File: config.mk
export PLATFORM = ihp-sg13g2
export DESIGN_NAME = pp_gen_8x8
export DESIGN_NICKNAME = d
export VERILOG_FILES = /design/src/rtl/pp_gen_pkg.sv /design/src/rtl/pp_row_gen.sv /design/src/rtl/pp_gen_8x8.sv
export SDC_FILE = /design/constraint.sdc
export NUM_CORES = 1
export LEC_CHECK = 0
export BUFFER_PORTS_ARGS = -buffer_cell sg13g2_buf_1
export CAP_MARGIN = 20
export CELL_PAD_IN_SITES_DETAIL_PLACEMENT = 1
export CELL_PAD_IN_SITES_GLOBAL_PLACEMENT = 2
export CORE_MARGIN = 25
export CORE_UTILIZATION = 25
export CTS_CLUSTER_SIZE = 4
export DETAILED_ROUTE_END_ITERATION = 7
export GPL_TIMING_DRIVEN = 1
export PLACE_DENSITY = 0.71
export SLEW_MARGIN = 10
export SYNTH_ARGS = -nofsm -noshare
export SYNTH_HDL_FRONTEND = slang
export SYNTH_SLANG_ARGS = --single-unit
File: constraint.sdc
create_clock -name clk -period 2.35 [get_ports clk]
set_clock_uncertainty 0.1 [all_clocks]
set_input_delay 0.1175 -clock clk [delete_from_list [all_inputs] [get_ports clk]]
set_output_delay 0.1175 -clock clk [all_outputs]
set_load 0.03 [all_outputs]
File: src/rtl/pp_gen_pkg.sv
// Shared constants and types for the 8x8 partial-product generator.
// Build option: define PP_SIGNED_EN for two's-complement operands (see pp_row_gen).
package pp_gen_pkg;

  localparam int N  = 8;
  localparam int PW = 2 * N;

  typedef enum logic [1:0] {
    IDLE = 2'd0,
    GEN  = 2'd1,
    DONE = 2'd2
  } state_t;

  typedef logic [2:0] row_idx_t;

endpackage

File: src/rtl/pp_row_gen.sv
// Combinational generator for one partial-product row selected by a multiplier bit.
// PP_SIGNED_EN: sign-extend a and negate the top row (two's-complement weight of b[7]).
module pp_row_gen
  import pp_gen_pkg::*;
(
  input  logic [N-1:0]  a,
  input  logic          b_bit,
  input  row_idx_t      idx,
  output logic [PW-1:0] row
);

  logic [PW-1:0] shifted_s;

  // Row value: shifted multiplicand gated by the multiplier bit
  always_comb begin
    row = {PW{1'b0}};
`ifdef PP_SIGNED_EN
    shifted_s = {{N{a[N-1]}}, a} << idx;
    if (!b_bit) begin
      row = {PW{1'b0}};
    end else if (idx == 3'd7) begin
      // b[7] carries weight -2^7 in two's complement
      row = 16'h0000 - shifted_s;
    end else begin
      row = shifted_s;
    end
`else
    shifted_s = {8'h00, a} << idx;
    if (b_bit) begin
      row = shifted_s;
    end else begin
      row = {PW{1'b0}};
    end
`endif
  end

endmodule

File: src/rtl/pp_gen_8x8.sv
// Sequential 8x8 partial-product generator: one row per clock, bank held until consumed.
// Build option: PP_SIGNED_EN selects two's-complement operands.
module pp_gen_8x8
  import pp_gen_pkg::*;
(
  input  logic          clk,
  input  logic          rst_n,
  input  logic          in_valid,
  output logic          in_ready,
  input  logic [N-1:0]  a,
  input  logic [N-1:0]  b,
  output logic          out_valid,
  input  logic          out_ready,
  output logic [PW-1:0] p0,
  output logic [PW-1:0] p1,
  output logic [PW-1:0] p2,
  output logic [PW-1:0] p3,
  output logic [PW-1:0] p4,
  output logic [PW-1:0] p5,
  output logic [PW-1:0] p6,
  output logic [PW-1:0] p7,
  output logic          busy
);

  state_t        state_r, next_state_s;
  row_idx_t      cnt_r;
  logic [N-1:0]  a_r, b_r;
  logic [PW-1:0] rows_r [N];
  logic [PW-1:0] row_s;
  logic          out_valid_r, busy_r;
  logic          in_ready_s, accept_s;

  pp_row_gen u_row_gen (
    .a     (a_r),
    .b_bit (b_r[cnt_r]),
    .idx   (cnt_r),
    .row   (row_s)
  );

  // Next-state and handshake decode; DONE accepts a new pair only alongside a transfer
  always_comb begin
    next_state_s = state_r;
    in_ready_s   = 1'b0;
    case (state_r)
      IDLE: begin
        in_ready_s = 1'b1;
        if (in_valid) next_state_s = GEN;
        else          next_state_s = IDLE;
      end
      GEN: begin
        if (cnt_r == 3'd7) next_state_s = DONE;
        else               next_state_s = GEN;
      end
      DONE: begin
        in_ready_s = out_ready;
        if (out_ready) begin
          if (in_valid) next_state_s = GEN;
          else          next_state_s = IDLE;
        end else begin
          next_state_s = DONE;
        end
      end
      default: begin
        next_state_s = IDLE;
      end
    endcase
    accept_s = in_valid && in_ready_s;
  end

  // State register with status flags registered from the next state
  always_ff @(posedge clk) begin
    if (!rst_n) begin
      state_r     <= IDLE;
      out_valid_r <= 1'b0;
      busy_r      <= 1'b0;
    end else begin
      state_r     <= next_state_s;
      out_valid_r <= (next_state_s == DONE);
      busy_r      <= (next_state_s == GEN);
    end
  end

  // Operand capture, row counter and row bank
  always_ff @(posedge clk) begin
    if (!rst_n) begin
      cnt_r <= 3'd0;
      a_r   <= 8'h00;
      b_r   <= 8'h00;
      for (int i = 0; i < N; i++) rows_r[i] <= {PW{1'b0}};
    end else if (accept_s) begin
      cnt_r <= 3'd0;
      a_r   <= a;
      b_r   <= b;
      for (int i = 0; i < N; i++) rows_r[i] <= {PW{1'b0}};
    end else if (state_r == GEN) begin
      rows_r[cnt_r] <= row_s;
      cnt_r         <= cnt_r + 3'd1;
    end
  end

  assign in_ready  = in_ready_s;
  assign out_valid = out_valid_r;
  assign busy      = busy_r;
  assign p0 = rows_r[0];
  assign p1 = rows_r[1];
  assign p2 = rows_r[2];
  assign p3 = rows_r[3];
  assign p4 = rows_r[4];
  assign p5 = rows_r[5];
  assign p6 = rows_r[6];
  assign p7 = rows_r[7];

endmodule

=== After elaboration in Yosys (flattened, before gate mapping) ===
Memory sizes are Yosys's and may differ from the RTL's.
Cells that the tools add are included.

* Register bits: 23
* Memory bits (writable): 128
* Input port bits: 20
* Memories: 1

{| class="wikitable"
|+ Memory list
! name !! words !! bits a word !! rd ports !! clocked after memory_dff !! write ports !! RTL line !! RTL
|-
| rows_r || 8 || 16 || 8 || 0 || 8 || pp_gen_8x8.sv:28 || <nowiki>logic [PW-1:0] rows_r [N];</nowiki>
|}

* Add/subtract/negate cells: 1
* Magnitude comparators: 1
* Equal/unequal tests: 5
* Shifts and indexed selects: 1
* Muxes and demuxes: 27
* Bitwise logic cells: 9
* Reductions and logical operators: 4

{| class="wikitable"
|+ Operator list
! operator !! count
|-
| $mux W16 || 10
|-
| $reduce_or A16 Y1 || 1
|-
| $shl A8 B3 Y16 || 1
|-
| $mux W1 || 11
|-
| $or A1 B1 Y1 || 8
|-
| $pmux W2 S3 || 1
|-
| $eq A2 B1 Y1 const B || 2
|-
| $eq A2 B2 Y1 const B || 2
|-
| $lt A3 B4 Y1 const B || 1
|-
| $mux W2 || 2
|-
| $add A3 B1 Y3 const B || 1
|-
| $bmux W1 S3 || 1
|-
| $eq A3 B3 Y1 const B || 1
|-
| $mux W3 || 1
|-
| $logic_not A2 Y1 || 1
|-
| $pmux W1 S2 || 1
|-
| $reduce_or A2 Y1 || 1
|-
| $logic_and A1 B1 Y1 || 1
|-
| $not A1 Y1 || 1
|}

=== Longest topological paths before layout ===
Gate-level depths: netlist of the first run.

* Depth in word-level cells: 8
* Gate-level depth with buffers: 8

=== Cells and area by module ===
A second synthesis of the first run with hierarchy kept.

* Cell total of the unflattened synthesis: 624
* Area, all modules: 12,132.2 um^2

{| class="wikitable"
|+ By module, submodules not included
! module !! instances !! cells an instance !! area an instance (um^2) !! sequential area each (um^2)
|-
| pp_gen_8x8 || 1 || 574 || 11,473.6 || 7,299.3
|-
| pp_row_gen || 1 || 50 || 658.6 || 0.0
|}

=== Least setup slack after synthesis of the first run ===
No wires, ideal clock.

* Kind: register to register
* From: reg state_r[1]
* To: mem rows_r[0][0] in the netlist's numbering
* Setup time: 119 ps
* Data arrival time: 1,151 ps
* Data required time: 2,131 ps
* Setup slack: 980 ps
* Cell stages (with the launch flop): 7
* Path buffers: 2
* Clock period less this slack: 1,370 ps
* Path through: dfrbpq_1 -> nor2b_1 -> nor2_1 -> a221oi_1 -> buf_2 -> buf_2 -> a21o_1

{| class="wikitable"
|+ RTL lines
! what !! RTL line !! RTL
|-
| from (decl) || pp_gen_8x8.sv:25 || <nowiki>state_t state_r, next_state_s;</nowiki>
|-
| from (signal assigned) || pp_gen_8x8.sv:77 || <nowiki>state_r <= next_state_s;</nowiki>
|-
| to (decl) || pp_gen_8x8.sv:28 ||
|}

==> PnR_summary.wiki, run 1 <==
{| class="wikitable"
! Metric !! Value
|-
| Fraction of Metal3 tracks used by global routing || 9.60%
|-
| Count of warnings emitted by yosys || 1
|-
| Cell breakdown of the critical path || nor2b_1 > nor2_1 > a221oi_1 > buf_1 > nand2_1 > o21ai_1
|-
| Maximum root-to-sink buffer count || 3
|-
| Most used routing layer || Metal2
|-
| Post-CTS Resized || 0
|-
| Final number of setup-violating endpoints || 0
|-
| Cell chosen for the clock root || sg13g2_buf_8
|-
| Signed area change from the synthesized netlist to the final layout || 36.2%
|-
| Total clock buffers created by CTS || 49
|-
| Number of port buffers || 142
|-
| Post-CTS Setup Inserts || 0
|-
| Endpoints failing hold || 0
|-
| Count of unique library cells instantiated by Yosys || 34
|-
| Global routing Metal2 resource utilization || 11.8%
|-
| Die X-Extent || 254 um
|-
| CP peak stage delay || 0.51 ns
|-
| Wire length reported by the detailed router || 25.5 mm
|-
| Clock transition time at the flip-flop clock pins of the worst setup and hold paths || 0.02 ns
|-
| Total core area || 40800 um^2
|-
| Total I/O pin count || 151
|-
| Mean instance size in the synthesized netlist || 20.3 um^2
|-
| Fmax || 559 MHz
|-
| Slew of the pin with the lowest slew margin || 0.556 ns
|-
| R2r setup slk || 0.56 ns
|-
| Setup repair after global routing missed its margin || no
|-
| Final global-route overflow total || 0
|-
| Cell types occupying the most area after synthesis || sg13g2_dfrbpq_1, sg13g2_o21ai_1, sg13g2_and2_1
|-
| Crit path required time || 2.48 ns
|-
| Period minus WS final || 1.79 ns
|-
| Failing checks || fanout limit
|-
| Beginning of the worst register-to-register path || state_r[1]
|-
| Capturing instance or port of the critical path || rows_r[4][7]
|-
| Wirelength per Cell || 29.3 um
|-
| Final instance area || 14200 um^2
|-
| Initial antenna violation count || 0
|-
| Fraction of layout cells with a size suffix above 1 || 6.77%
|-
| Crit share post-route || 76.1%
|-
| RR Endpoint || rows_r[4][7]
|-
| Worst skew pair latency || 0.37 ns
|-
| Final net count || 881
|-
| Setup crit start || state_r[1]
|-
| Share of the yosys chip area belonging to registers || 66.4%
|-
| TritonCTS clock tree || done
|-
| Post-synthesis instance area || 10400 um^2
|-
| Setup TNS || 0 ns
|-
| Vias per inst || 5.01
|-
| Hold WC Path Type || in -> reg
|-
| Die Outline Area || 64600 um^2
|-
| Worst Path Arrival || 1.92 ns
|-
| Critical path peak fanout || 8
|-
| Residual antenna-violating net count after detailed routing || 0
|-
| Via count || 4373
|-
| Rel. slew slack || 77.8%
|-
| Max-slew violation total from the final report || 0
|-
| CP max stage cell || sg13g2_a221oi_1
|-
| Worst setup EP type || flip-flop
|-
| Number of buffers added to fix hold violations after cts || 18
|-
| Worst vdd ir || 4.78 mV
|-
| Setup Crit Path Kind || reg -> reg
|-
| Total iterations of the first detailed-routing run || 4
|-
| Critical Path Source Type || flip-flop
|-
| Starting density of the core || 25.5%
|-
| Placer Congestion || 0.538
|-
| Tap cells || 0
|-
| GR Layer Usage Metal4 || 0%
|-
| Fraction of post-synthesis cell area in the top cell type by area || 66.4%
|-
| Leakage power total || 1670 nW
|-
| Instance area at placement || 12300 um^2
|-
| Number of standard cells after synthesis || 512
|-
| Gr usage total || 5.30%
|-
| Post-synthesis register bit count || 141
|-
| Vertical die dimension || 254 um
|-
| Largest net degree at the start of global routing || 17
|-
| Vias in the first global route || 4977
|-
| Final routed DRC violation total || 0
|-
| Max-fanout violation count || 1
|-
| Total number of H-tree levels || 5
|-
| Wire length of the first global-routing pass || 37.6 mm
|-
| Cell type with the largest total area after synthesis || sg13g2_dfrbpq_1
|-
| Ant. Diodes || 0
|-
| Final HPWL DP || 20.2 mm
|-
| Maxcap violations || 0
|-
| PD cells || 453 nW/um^2
|-
| Logic depth of the worst register-to-register path || 6
|-
| DRT iter0 DRCs || 112
|-
| Row cnt || 53
|-
| Count of clock tree sinks || 141
|-
| Result of the run || finished with violations
|}
==> cells by family (layout without fill, tap and decap cells) <==
group	after synthesis	count (layout)	share of synthesized area, %
buffers and inverters	59	272	4.98
XOR/XNOR	3	3	0.418
flip-flops	141	141	66.4
multiplexers	14	14	2.44
AND/OR/NAND/NOR	190	190	15.9
AO/OA/AOI/OAI	103	103	9.75
other	2	149	0.139
==> per-layer routing <==
layer	up-vias	part of all wire, %	routed length [um]
Metal1	2369	-	-
Metal2	1986	49	12600
Metal3	18	50	12900
Metal4	0	0.29	73
Metal5	-	0	0
==> Yosys cell counts, drive strengths merged <==
| library cell | count |
|---|---|
| nand4 | 4 |
| and3 | 1 |
| o21ai | 65 |
| mux2 | 14 |
| and4 | 3 |
| inv | 21 |
| or2 | 4 |
| or3 | 1 |
| dfrbpq | 141 |
| a221oi | 6 |
| a21oi | 8 |
| a21o | 3 |
| nor2 | 10 |
| buf | 38 |
| nand2b | 5 |
| nand3b | 2 |
| tielo | 1 |
| a22oi | 21 |
| xnor2 | 3 |
| tiehi | 1 |
| nor3 | 6 |
| and2 | 64 |
| nand3 | 3 |
| nor4 | 1 |
| nand2 | 77 |
| nor2b | 9 |
==> sequential cells by signal, indices dropped and copies added (netlist names) <==
signal and count:
rows_r 120, state_r 2, b_r 8, cnt_r 3
a_r 8
==> cell type report <==
cell class | instances | area (um^2)
inverter | 21 | 114
timing repair buffer | 189 | 1540
tie | 149 | 1080
sequential | 141 | 6910
clock buffer | 49 | 1500
multi-input combinational | 310 | 2970
clock inverter | 13 | 70.8
fill | 2872 | 26600
==> per-stage QoR <==
stage | utilization (%) | hold slack, ns | power [mW] | worst slack (ns) | cells
6_report | 34.8 | 0.126 | 6.42 | 0.562 | 872
5_1_grt | 34.8 | 0.164 | 6.64 | 0.350 | 872
4_1_cts | 34.8 | 0.128 | 6.48 | 0.517 | 872
3_5_place_dp | 30.2 | 0.163 | 3.51 | 0.521 | 792
3_3_place_gp | 30.2 | 0.161 | 3.52 | 0.503 | 792
2_1_floorplan | - | 0.128 | 3.47 | 0.980 | 659
==> worst max-delay path, delay by kind of cell, from the launching register on <==
family,cells,cell delay (ns)
simple gates,3,0.50
flops,1,0.23
buf+inv,1,0.26
compound gates,2,0.56
==> cells in the final DEF (no fill, tap or decap), drive strengths merged <==
master       Yosys  final
buf             38    220
dfrbpq         141    141
tiehi            1    141
nand2           77     77
o21ai           65     65
and2            64     64
inv             21     34
a22oi           21     21
dlygate4sd3      0     18
mux2            14     14
nor2            10     10
nor2b            9      9
a21oi            8      8
tielo            1      8
a221oi           6      6
nor3             6      6
nand2b           5      5
nand4            4      4
or2              4      4
and4             3      3
nand3            3      3
a21o             3      3
xnor2            3      3
nand3b           2      2
or3              1      1
and3             1      1
nor4             1      1
==> power by group <==
group          internal [mW]  switching (mW)
clock network           2.03           0.883
logic                 0.0687           0.144
registers               3.28          0.0141
total                   5.38            1.04
==> worst min-delay path by stage <==
| stage | start | to | cells after the start |
|---|---|---|---|
| after floorplan | a[0] | a_r[0] | 2 |
| after global placement | rows_r[0][10] | rows_r[0][10] | 1 |
| after detailed placement | rows_r[0][11] | rows_r[0][11] | 1 |
| after CTS | in_valid | cnt_r[0] | 4 |
| after global routing | in_valid | rows_r[0][4] | 4 |
| final | in_valid | rows_r[0][7] | 4 |
Note: power is estimated with default switching activity, not from simulation.
==> inputs of run 2 (changes only) <==
--- a/config.mk
+++ b/config.mk
@@ -14,7 +14,7 @@
 export CTS_CLUSTER_SIZE = 4
 export DETAILED_ROUTE_END_ITERATION = 7
 export GPL_TIMING_DRIVEN = 1
-export PLACE_DENSITY = 0.71
+export PLACE_DENSITY = 0.73
 export SLEW_MARGIN = 10
 export SYNTH_ARGS = -nofsm -noshare
 export SYNTH_HDL_FRONTEND = slang
==> constraint.sdc (replaced) <==
create_clock -name clk -period 1.6 [get_ports clk]
set_clock_uncertainty 0.1 [all_clocks]
set_input_delay 0.08 -clock clk [delete_from_list [all_inputs] [get_ports clk]]
set_output_delay 0.08 -clock clk [all_outputs]
set_load 0.03 [all_outputs]
==> run 2 against run 1 <==
The flow still finishes with violations (fanout limit). Cell count rose by 2.8%. Combinational power up 58%. Sequential cell count is the same. Die area unchanged. Total power up 47%. Sequential share of layout area shrank 0.74 points. Critical path type unchanged. Critical endpoint is now rows_r[5][8]. Largest cell class unchanged.
==> PnR_summary.wiki, run 2 (synthesis gave the netlist of run 1 again) <==
{| class="wikitable"
! Metric !! Value
|-
| Result of the run || finished with violations
|-
| Failing checks || fanout limit
|-
| Filler-free cell count of the finished design || 896 (+2.8%)
|-
| R2r setup slk || 0.09 ns (-0.47 ns)
|-
| Final global-route overflow total || 0 (unchanged)
|-
| Commonest cells after routing, fill and taps aside || sg13g2_buf_1, sg13g2_dfrbpq_1, sg13g2_tiehi
|-
| Leading cell type in the layout, fill and taps excluded || sg13g2_buf_1
|-
| Final routed DRC violation total || 0 (unchanged)
|-
| Cell breakdown of the critical path || nor2b_1 > nor2_1 > a221oi_1 > buf_2 > buf_1 > nand2_1 > o21ai_1
|-
| Smallest setup slack after layout || 0.0910 ns (-0.471 ns)
|-
| Multi-input combinational cell area || 2970 um^2 (unchanged)
|-
| Count of clock tree sinks || 141 (unchanged)
|-
| Vias in the first global route || 5064 (+1.7%)
|-
| Initial antenna violation count || 0 (unchanged)
|-
| Ant. Diodes || 0 (unchanged)
|-
| Sequential standard cell area || 6910 um^2 (unchanged)
|-
| DP Worst Slack || 0.0959 ns (-0.425 ns)
|-
| Max-fanout violation count || 1 (unchanged)
|-
| Wire length reported by the detailed router || 25.8 mm (+1.0%)
|-
| Crit path required time || 1.73 ns (-0.75 ns)
|-
| Number of filler cells placed in the layout || 2855 (-0.59%)
|-
| Logic depth of the worst register-to-register path || 7 (+1)
|-
| Largest registers || rows_r (120), a_r (8), b_r (8)
|-
| Most used routing layer || Metal2
|-
| Leakage power total || 1660 nW (-0.73%)
|-
| Maxcap violations || 0 (unchanged)
|-
| Cell chosen for the clock root || sg13g2_buf_8
|-
| Hold WC Path Type || in -> reg
|-
| Global routing Metal2 resource utilization || 12.7% (+0.94 points)
|-
| Total iterations of the first detailed-routing run || 4 (unchanged)
|-
| RR Endpoint || rows_r[5][8]
|-
| Rel. slew slack || 85.5% (+7.7 points)
|-
| CP peak stage delay || 0.22 ns (-0.29 ns)
|-
| Fraction of layout cells with a size suffix above 1 || 8.37% (+1.6 points)
|-
| Wire length of the first global-routing pass || 38.3 mm (+1.8%)
|-
| Setup TNS || 0 ns (unchanged)
|-
| Worst setup EP type || flip-flop
|-
| Largest net degree at the start of global routing || 17 (unchanged)
|-
| Period minus WS final || 1.51 ns (-0.279 ns)
|-
| Max-slew violation total from the final report || 0 (unchanged)
|-
| Wirelength per Cell || 28.8 um (-1.7%)
|-
| Clock transition time at the flip-flop clock pins of the worst setup and hold paths || 0.02 ns (about the same)
|-
| Number of port buffers || 142 (unchanged)
|-
| Total I/O pin count || 151 (unchanged)
|-
| Slew of the pin with the lowest slew margin || 0.362 ns (-0.193 ns)
|-
| Starting density of the core || 25.5% (unchanged)
|-
| Vertical die dimension || 254 um (unchanged)
|-
| Via count || 4438 (+1.5%)
|-
| Total core area || 40800 um^2 (unchanged)
|-
| Residual antenna-violating net count after detailed routing || 0 (unchanged)
|-
| Maximum root-to-sink buffer count || 3 (unchanged)
|-
| Worst vdd ir || 14.2 mV (+200%)
|-
| Worst Path Arrival || 1.64 ns (-0.28 ns)
|-
| Total number of H-tree levels || 5 (unchanged)
|-
| Worst skew pair latency || 0.37 ns (about the same)
|-
| Die X-Extent || 254 um (unchanged)
|-
| PD cells || 657 nW/um^2 (+45%)
|-
| Setup repair after global routing missed its margin || no
|-
| Tap cells || 0 (unchanged)
|-
| Total clock buffers created by CTS || 49 (unchanged)
|-
| Setup Crit Path Kind || reg -> reg
|-
| Critical Path Source Type || flip-flop
|-
| Final number of setup-violating endpoints || 0 (unchanged)
|-
| Setup crit start || state_r[1]
|-
| Placed Cells incl. Taps || 815 (+2.9%)
|-
| Fraction of Metal3 tracks used by global routing || 9.08% (-0.53 points)
|-
| Number of flip-flops under the largest register name || 120 (unchanged)
|-
| Vias per inst || 4.95 (-1.2%)
|-
| Final net count || 905 (+2.7%)
|-
| TritonCTS clock tree || done
|-
| Beginning of the worst register-to-register path || state_r[1]
|-
| Capturing instance or port of the critical path || rows_r[5][8]
|-
| Signed area change from the synthesized netlist to the final layout || 38.3%
|-
| Row cnt || 53 (unchanged)
|-
| Endpoints failing hold || 0 (unchanged)
|-
| CP max stage cell || sg13g2_dfrbpq_1
|-
| Register containing the most flip-flops in the final layout || rows_r
|-
| Die Outline Area || 64600 um^2 (unchanged)
|-
| Crit share post-route || 94.3% (+18 points)
|-
| GR Layer Usage Metal4 || 0% (unchanged)
|-
| Critical path peak fanout || 8 (unchanged)
|-
| Gr usage total || 5.36% (+0.060 points)
|-
| Fmax || 663 MHz (+19%)
|-
| DRT iter0 DRCs || 99 (-12%)
|-
| Placer Congestion || 0.539 (about the same)
|-
| Final HPWL DP || 20.5 mm (+1.3%)
|}
## run 2: metrics by stage
step                      cell area (um^2)  util (%)  hold WS, ns  power, mW
after detailed placement             12500      30.7        0.157       5.18
after global placement               12500      30.7        0.152       5.18
after CTS                            14400      35.3       0.0775       9.54
after floorplan                      11500         -       0.0908       5.10
final                                14400      35.3       0.0918       9.46
after global routing                 14400      35.3        0.109       9.77
## run 2: worst min-delay path by stage
stage                     slack [ns]  cells after the start     start            to
after CTS                       0.08                      4  in_valid  rows_r[1][5]
final                           0.09                      4  in_valid  rows_r[1][5]
after floorplan                 0.09                      2      a[0]        a_r[0]
after detailed placement        0.16                      3      a[1]        a_r[1]
after global placement          0.15                      3      b[6]        b_r[6]
after global routing            0.11                      4  in_valid  rows_r[1][5]
## run 2: where the power goes
part	total, mW	internal [mW]	switching, mW
clock	4.28	2.99	1.30
sequential	4.84	4.82	0.0208
combinational	0.336	0.115	0.220
total	9.46	7.92	1.54
## run 2: worst max-delay path, delay by kind of cell, from the launching register on
| family | cells | cell delay [ns] |
|---|---|---|
| AO/OA/AOI/OAI | 2 | 0.23 |
| AND/OR/NAND/NOR | 3 | 0.47 |
| buffers and inverters | 2 | 0.35 |
| flip-flops | 1 | 0.22 |
## run 2: area by class of cell
| class | instances | share of cell area, % |
|---|---|---|
| Multi-Input combinational cell | 310 | 20.6 |
| Timing Repair Buffer | 213 | 12.2 |
| Sequential cell | 141 | 48.0 |
| Tie cell | 149 | 7.51 |
| Inverter | 21 | 0.794 |
| Clock buffer | 49 | 10.4 |
| Clock inverter | 13 | 0.491 |
## run 2: metal layers
| layer | wire length, um | vias up |
|---|---|---|
| Metal2 | 13400 | 2002 |
| Metal4 | 40 | 0 |
| Metal1 | - | 2424 |
| Metal3 | 12300 | 12 |
| Metal5 | 0 | - |
## run 2: timing repair
item                                    in CTS  in global routing
gates resized for setup                      0                  0
hold endpoints to repair                    18                  0
setup buffers                                0                  1
hold buffers                                18                  0
endpoints found under the setup margin       0                  1
==> inputs of run 3 (changes only) <==
--- a/config.mk
+++ b/config.mk
@@ -9,11 +9,12 @@
 export CAP_MARGIN = 20
 export CELL_PAD_IN_SITES_DETAIL_PLACEMENT = 1
 export CELL_PAD_IN_SITES_GLOBAL_PLACEMENT = 2
-export CORE_MARGIN = 25
+export CORE_ASPECT_RATIO = 1.2
 export CORE_UTILIZATION = 25
 export CTS_CLUSTER_SIZE = 4
 export DETAILED_ROUTE_END_ITERATION = 7
 export GPL_TIMING_DRIVEN = 1
+export HOLD_SLACK_MARGIN = 0.05
 export PLACE_DENSITY = 0.73
 export SLEW_MARGIN = 10
 export SYNTH_ARGS = -nofsm -noshare
==> run 3 against run 2 <==
The flow still finishes with violations (fanout limit). Register-to-register slack got worse by 0.02 ns. Die area decreased by 11%. Final area about the same. Hold slack improved by 0.062 ns. Global-route usage increased by 0.33 points.
==> PnR_summary.wiki, run 3 (synthesis gave the netlist of run 1 again) <==
{| class="wikitable"
! Metric !! Value
|-
| Result of the run || finished with violations
|-
| Failing checks || fanout limit
|-
| Register containing the most flip-flops in the final layout || rows_r
|-
| Tap cells || 0 (unchanged)
|-
| Net switching power || 1.52 mW (-1.2%)
|-
| Ant. Diodes || 0 (unchanged)
|-
| GR Layer Usage Metal4 || 0% (unchanged)
|-
| Vertical die dimension || 259 um (+1.8%)
|-
| Clock transition time at the flip-flop clock pins of the worst setup and hold paths || 0.03 ns (about the same)
|-
| Critical Path Source Type || flip-flop
|-
| Crit path required time || 1.74 ns (about the same)
|-
| Internal power || 7.92 mW (about the same)
|-
| Final global-route overflow total || 0 (unchanged)
|-
| Initial antenna violation count || 0 (unchanged)
|-
| Cell chosen for the clock root || sg13g2_buf_8
|-
| Crit share post-route || 95.4% (+1.1 points)
|-
| Setup crit start || cnt_r[0]
|-
| Number of flip-flops under the largest register name || 120 (unchanged)
|-
| Setup TNS || 0 ns (unchanged)
|-
| Largest net degree at the start of global routing || 17 (unchanged)
|-
| Leakage power total || 1650 nW (-0.30%)
|-
| Placer Congestion || 0.497 (-7.7%)
|-
| Critical path peak fanout || 8 (unchanged)
|-
| Wirelength per Cell || 27.1 um (-5.9%)
|-
| Total I/O pin count || 151 (unchanged)
|-
| Row cnt || 58 (+9.4%)
|-
| Wire length of the first global-routing pass || 35.8 mm (-6.4%)
|-
| Hold WC Path Type || in -> reg
|-
| CP top delay family || buffers and inverters
|-
| Wire length reported by the detailed router || 24.2 mm (-6.1%)
|-
| Maximum root-to-sink buffer count || 3 (unchanged)
|-
| Total number of H-tree levels || 5 (unchanged)
|-
| PD cells || 656 nW/um^2 (-0.15%)
|-
| Logic gate share of total power || 3.5% (about the same)
|-
| Largest registers || rows_r (120), a_r (8), b_r (8)
|-
| Starting density of the core || 25.6% (+0.030 points)
|-
| Fraction of Metal3 tracks used by global routing || 8.88% (-0.20 points)
|-
| Worst vdd ir || 11.7 mV (-18%)
|-
| Signed area change from the synthesized netlist to the final layout || 38.3% (about the same)
|-
| CP peak stage delay || 0.22 ns (about the same)
|-
| Final routed DRC violation total || 0 (unchanged)
|-
| Die X-Extent || 221 um (-13%)
|-
| Max-slew violation total from the final report || 0 (unchanged)
|-
| Count of clock tree sinks || 141 (unchanged)
|-
| CP max stage cell || sg13g2_dfrbpq_1
|-
| Final HPWL DP || 19.0 mm (-7.1%)
|-
| Maxcap violations || 0 (unchanged)
|-
| Endpoints failing hold || 0 (unchanged)
|-
| Number of port buffers || 142 (unchanged)
|-
| Total iterations of the first detailed-routing run || 4 (unchanged)
|-
| Worst hold slack || 0.154 ns (+0.0624 ns)
|-
| Number of filler cells placed in the layout || 2861 (+0.21%)
|-
| Vias in the first global route || 4922 (-2.8%)
|-
| Rel. slew slack || 86.4% (+0.83 points)
|-
| Die Outline Area || 57200 um^2 (-11%)
|-
| Worst Path Arrival || 1.66 ns (+0.02 ns)
|-
| Residual antenna-violating net count after detailed routing || 0 (unchanged)
|-
| Most used routing layer || Metal2
|-
| Setup Crit Path Kind || reg -> reg
|-
| Cell breakdown of the critical path || buf_2 > buf_2 > nor2b_1 > a221oi_1 > a221oi_1 > nand2_2 > buf_1 > o21ai_1
|-
| Beginning of the worst register-to-register path || cnt_r[0]
|-
| Gr usage total || 5.69% (+0.33 points)
|-
| Net switching share of the total power || 16.1% (-0.17 points)
|-
| Fmax || 655 MHz (-1.1%)
|-
| DP Worst Slack || -0.0620 ns (-0.158 ns)
|-
| Global routing Metal2 resource utilization || 14.4% (+1.7 points)
|-
| Total core area || 40700 um^2 (-0.12%)
|-
| Worst setup EP type || flip-flop
|-
| Total clock buffers created by CTS || 49 (unchanged)
|-
| Final net count || 903 (-0.22%)
|-
| Launch point of the worst hold path || b[6]
|-
| Max-fanout violation count || 1 (unchanged)
|-
| Commonest cells after routing, fill and taps aside || sg13g2_buf_1, sg13g2_dfrbpq_1, sg13g2_tiehi
|-
| Setup repair after global routing missed its margin || no
|-
| Period minus WS final || 1.53 ns (+0.0170 ns)
|-
| Part of the total power dissipated in sequential elements || 51.2% (about the same)
|-
| DRT iter0 DRCs || 153 (+55%)
|-
| Clock power frac || 45.2% (about the same)
|-
| Slew of the pin with the lowest slew margin || 0.342 ns (-0.0209 ns)
|-
| Leading cell type in the layout, fill and taps excluded || sg13g2_buf_1
|-
| Final number of setup-violating endpoints || 0 (unchanged)
|-
| TritonCTS clock tree || done
|-
| Via count || 4414 (-0.54%)
|-
| Smallest setup slack after layout || 0.0741 ns (-0.0170 ns)
|-
| Worst skew pair latency || 0.37 ns (about the same)
|-
| Instance area at placement || 12500 um^2 (-0.22%)
|-
| Critical path buffers and inverters || 3 (+1)
|-
| Final instance area || 14400 um^2 (about the same)
|-
| Fraction of layout cells with a size suffix above 1 || 8.39% (+0.019 points)
|-
| Vias per inst || 4.94 (-0.32%)
|}
run 3: cell count changes in the layout (fill, tap and decap cells not counted), sizes merged:
| cell | previous run | this run |
|---|---|---|
| dlygate4sd3 | 18 | 19 |
| buf | 244 | 241 |
run 3: tightest hold or removal path, cell delays in order:
cell                  delay (ns)
sg13g2_dlygate4sd3_1        0.34
sg13g2_buf_1                0.07
sg13g2_a22oi_1              0.05
sg13g2_inv_1                0.03
run 3: per-stage QoR:
stage / util (%) / power, mW / instances
2_1_floorplan: - / 5.10 / 659
3_3_place_gp: 30.7 / 5.18 / 812
3_5_place_dp: 30.7 / 5.18 / 812
4_1_cts: 35.3 / 9.51 / 893
5_1_grt: 35.4 / 9.75 / 894
6_report: 35.4 / 9.44 / 894
run 3: final timing paths:
kind | depth (start not counted) | slack, ns | to
max | 8 | 0.07 | rows_r[4][8]
min | 4 | 0.15 | b_r[6]
max reg2reg | 8 | 0.07 | rows_r[4][8]
min reg2reg | 1 | 0.17 | rows_r[2][13]
run 3: power by group through the flow:
stage	logic, mW	registers (mW)	clock network, mW
after floorplan	0.223	4.87	0
after global placement	0.300	4.88	0
after detailed placement	0.300	4.88	0
after CTS	0.330	4.84	4.35
after global routing	0.374	4.84	4.53
final	0.333	4.84	4.27
run 3: repair_timing:
| action | 4_1_cts | 5_1_grt |
|---|---|---|
| setup buffers | 1 | 0 |
| gates resized for setup | 1 | 2 |
| setup endpoints to repair | 4 | 1 |
| endpoints found under the hold margin | 18 | 1 |
| hold buffers | 18 | 1 |
run 3: cell type report:
| type | count | area (um^2) | area share [%] |
|---|---|---|---|
| multi-input combinational | 310 | 2980 | 20.7 |
| tie | 149 | 1080 | 7.51 |
| sequential | 141 | 6910 | 48.0 |
| clock inverter | 13 | 70.8 | 0.491 |
| inverter | 21 | 114 | 0.794 |
| clock buffer | 49 | 1500 | 10.4 |
| timing repair buffer | 211 | 1750 | 12.1 |
run 3: metal layers:
metal,part of all wire [%],routed length (um)
Metal3,44,10500
Metal2,56,13600
Metal5,0,0
Metal4,0.15,37
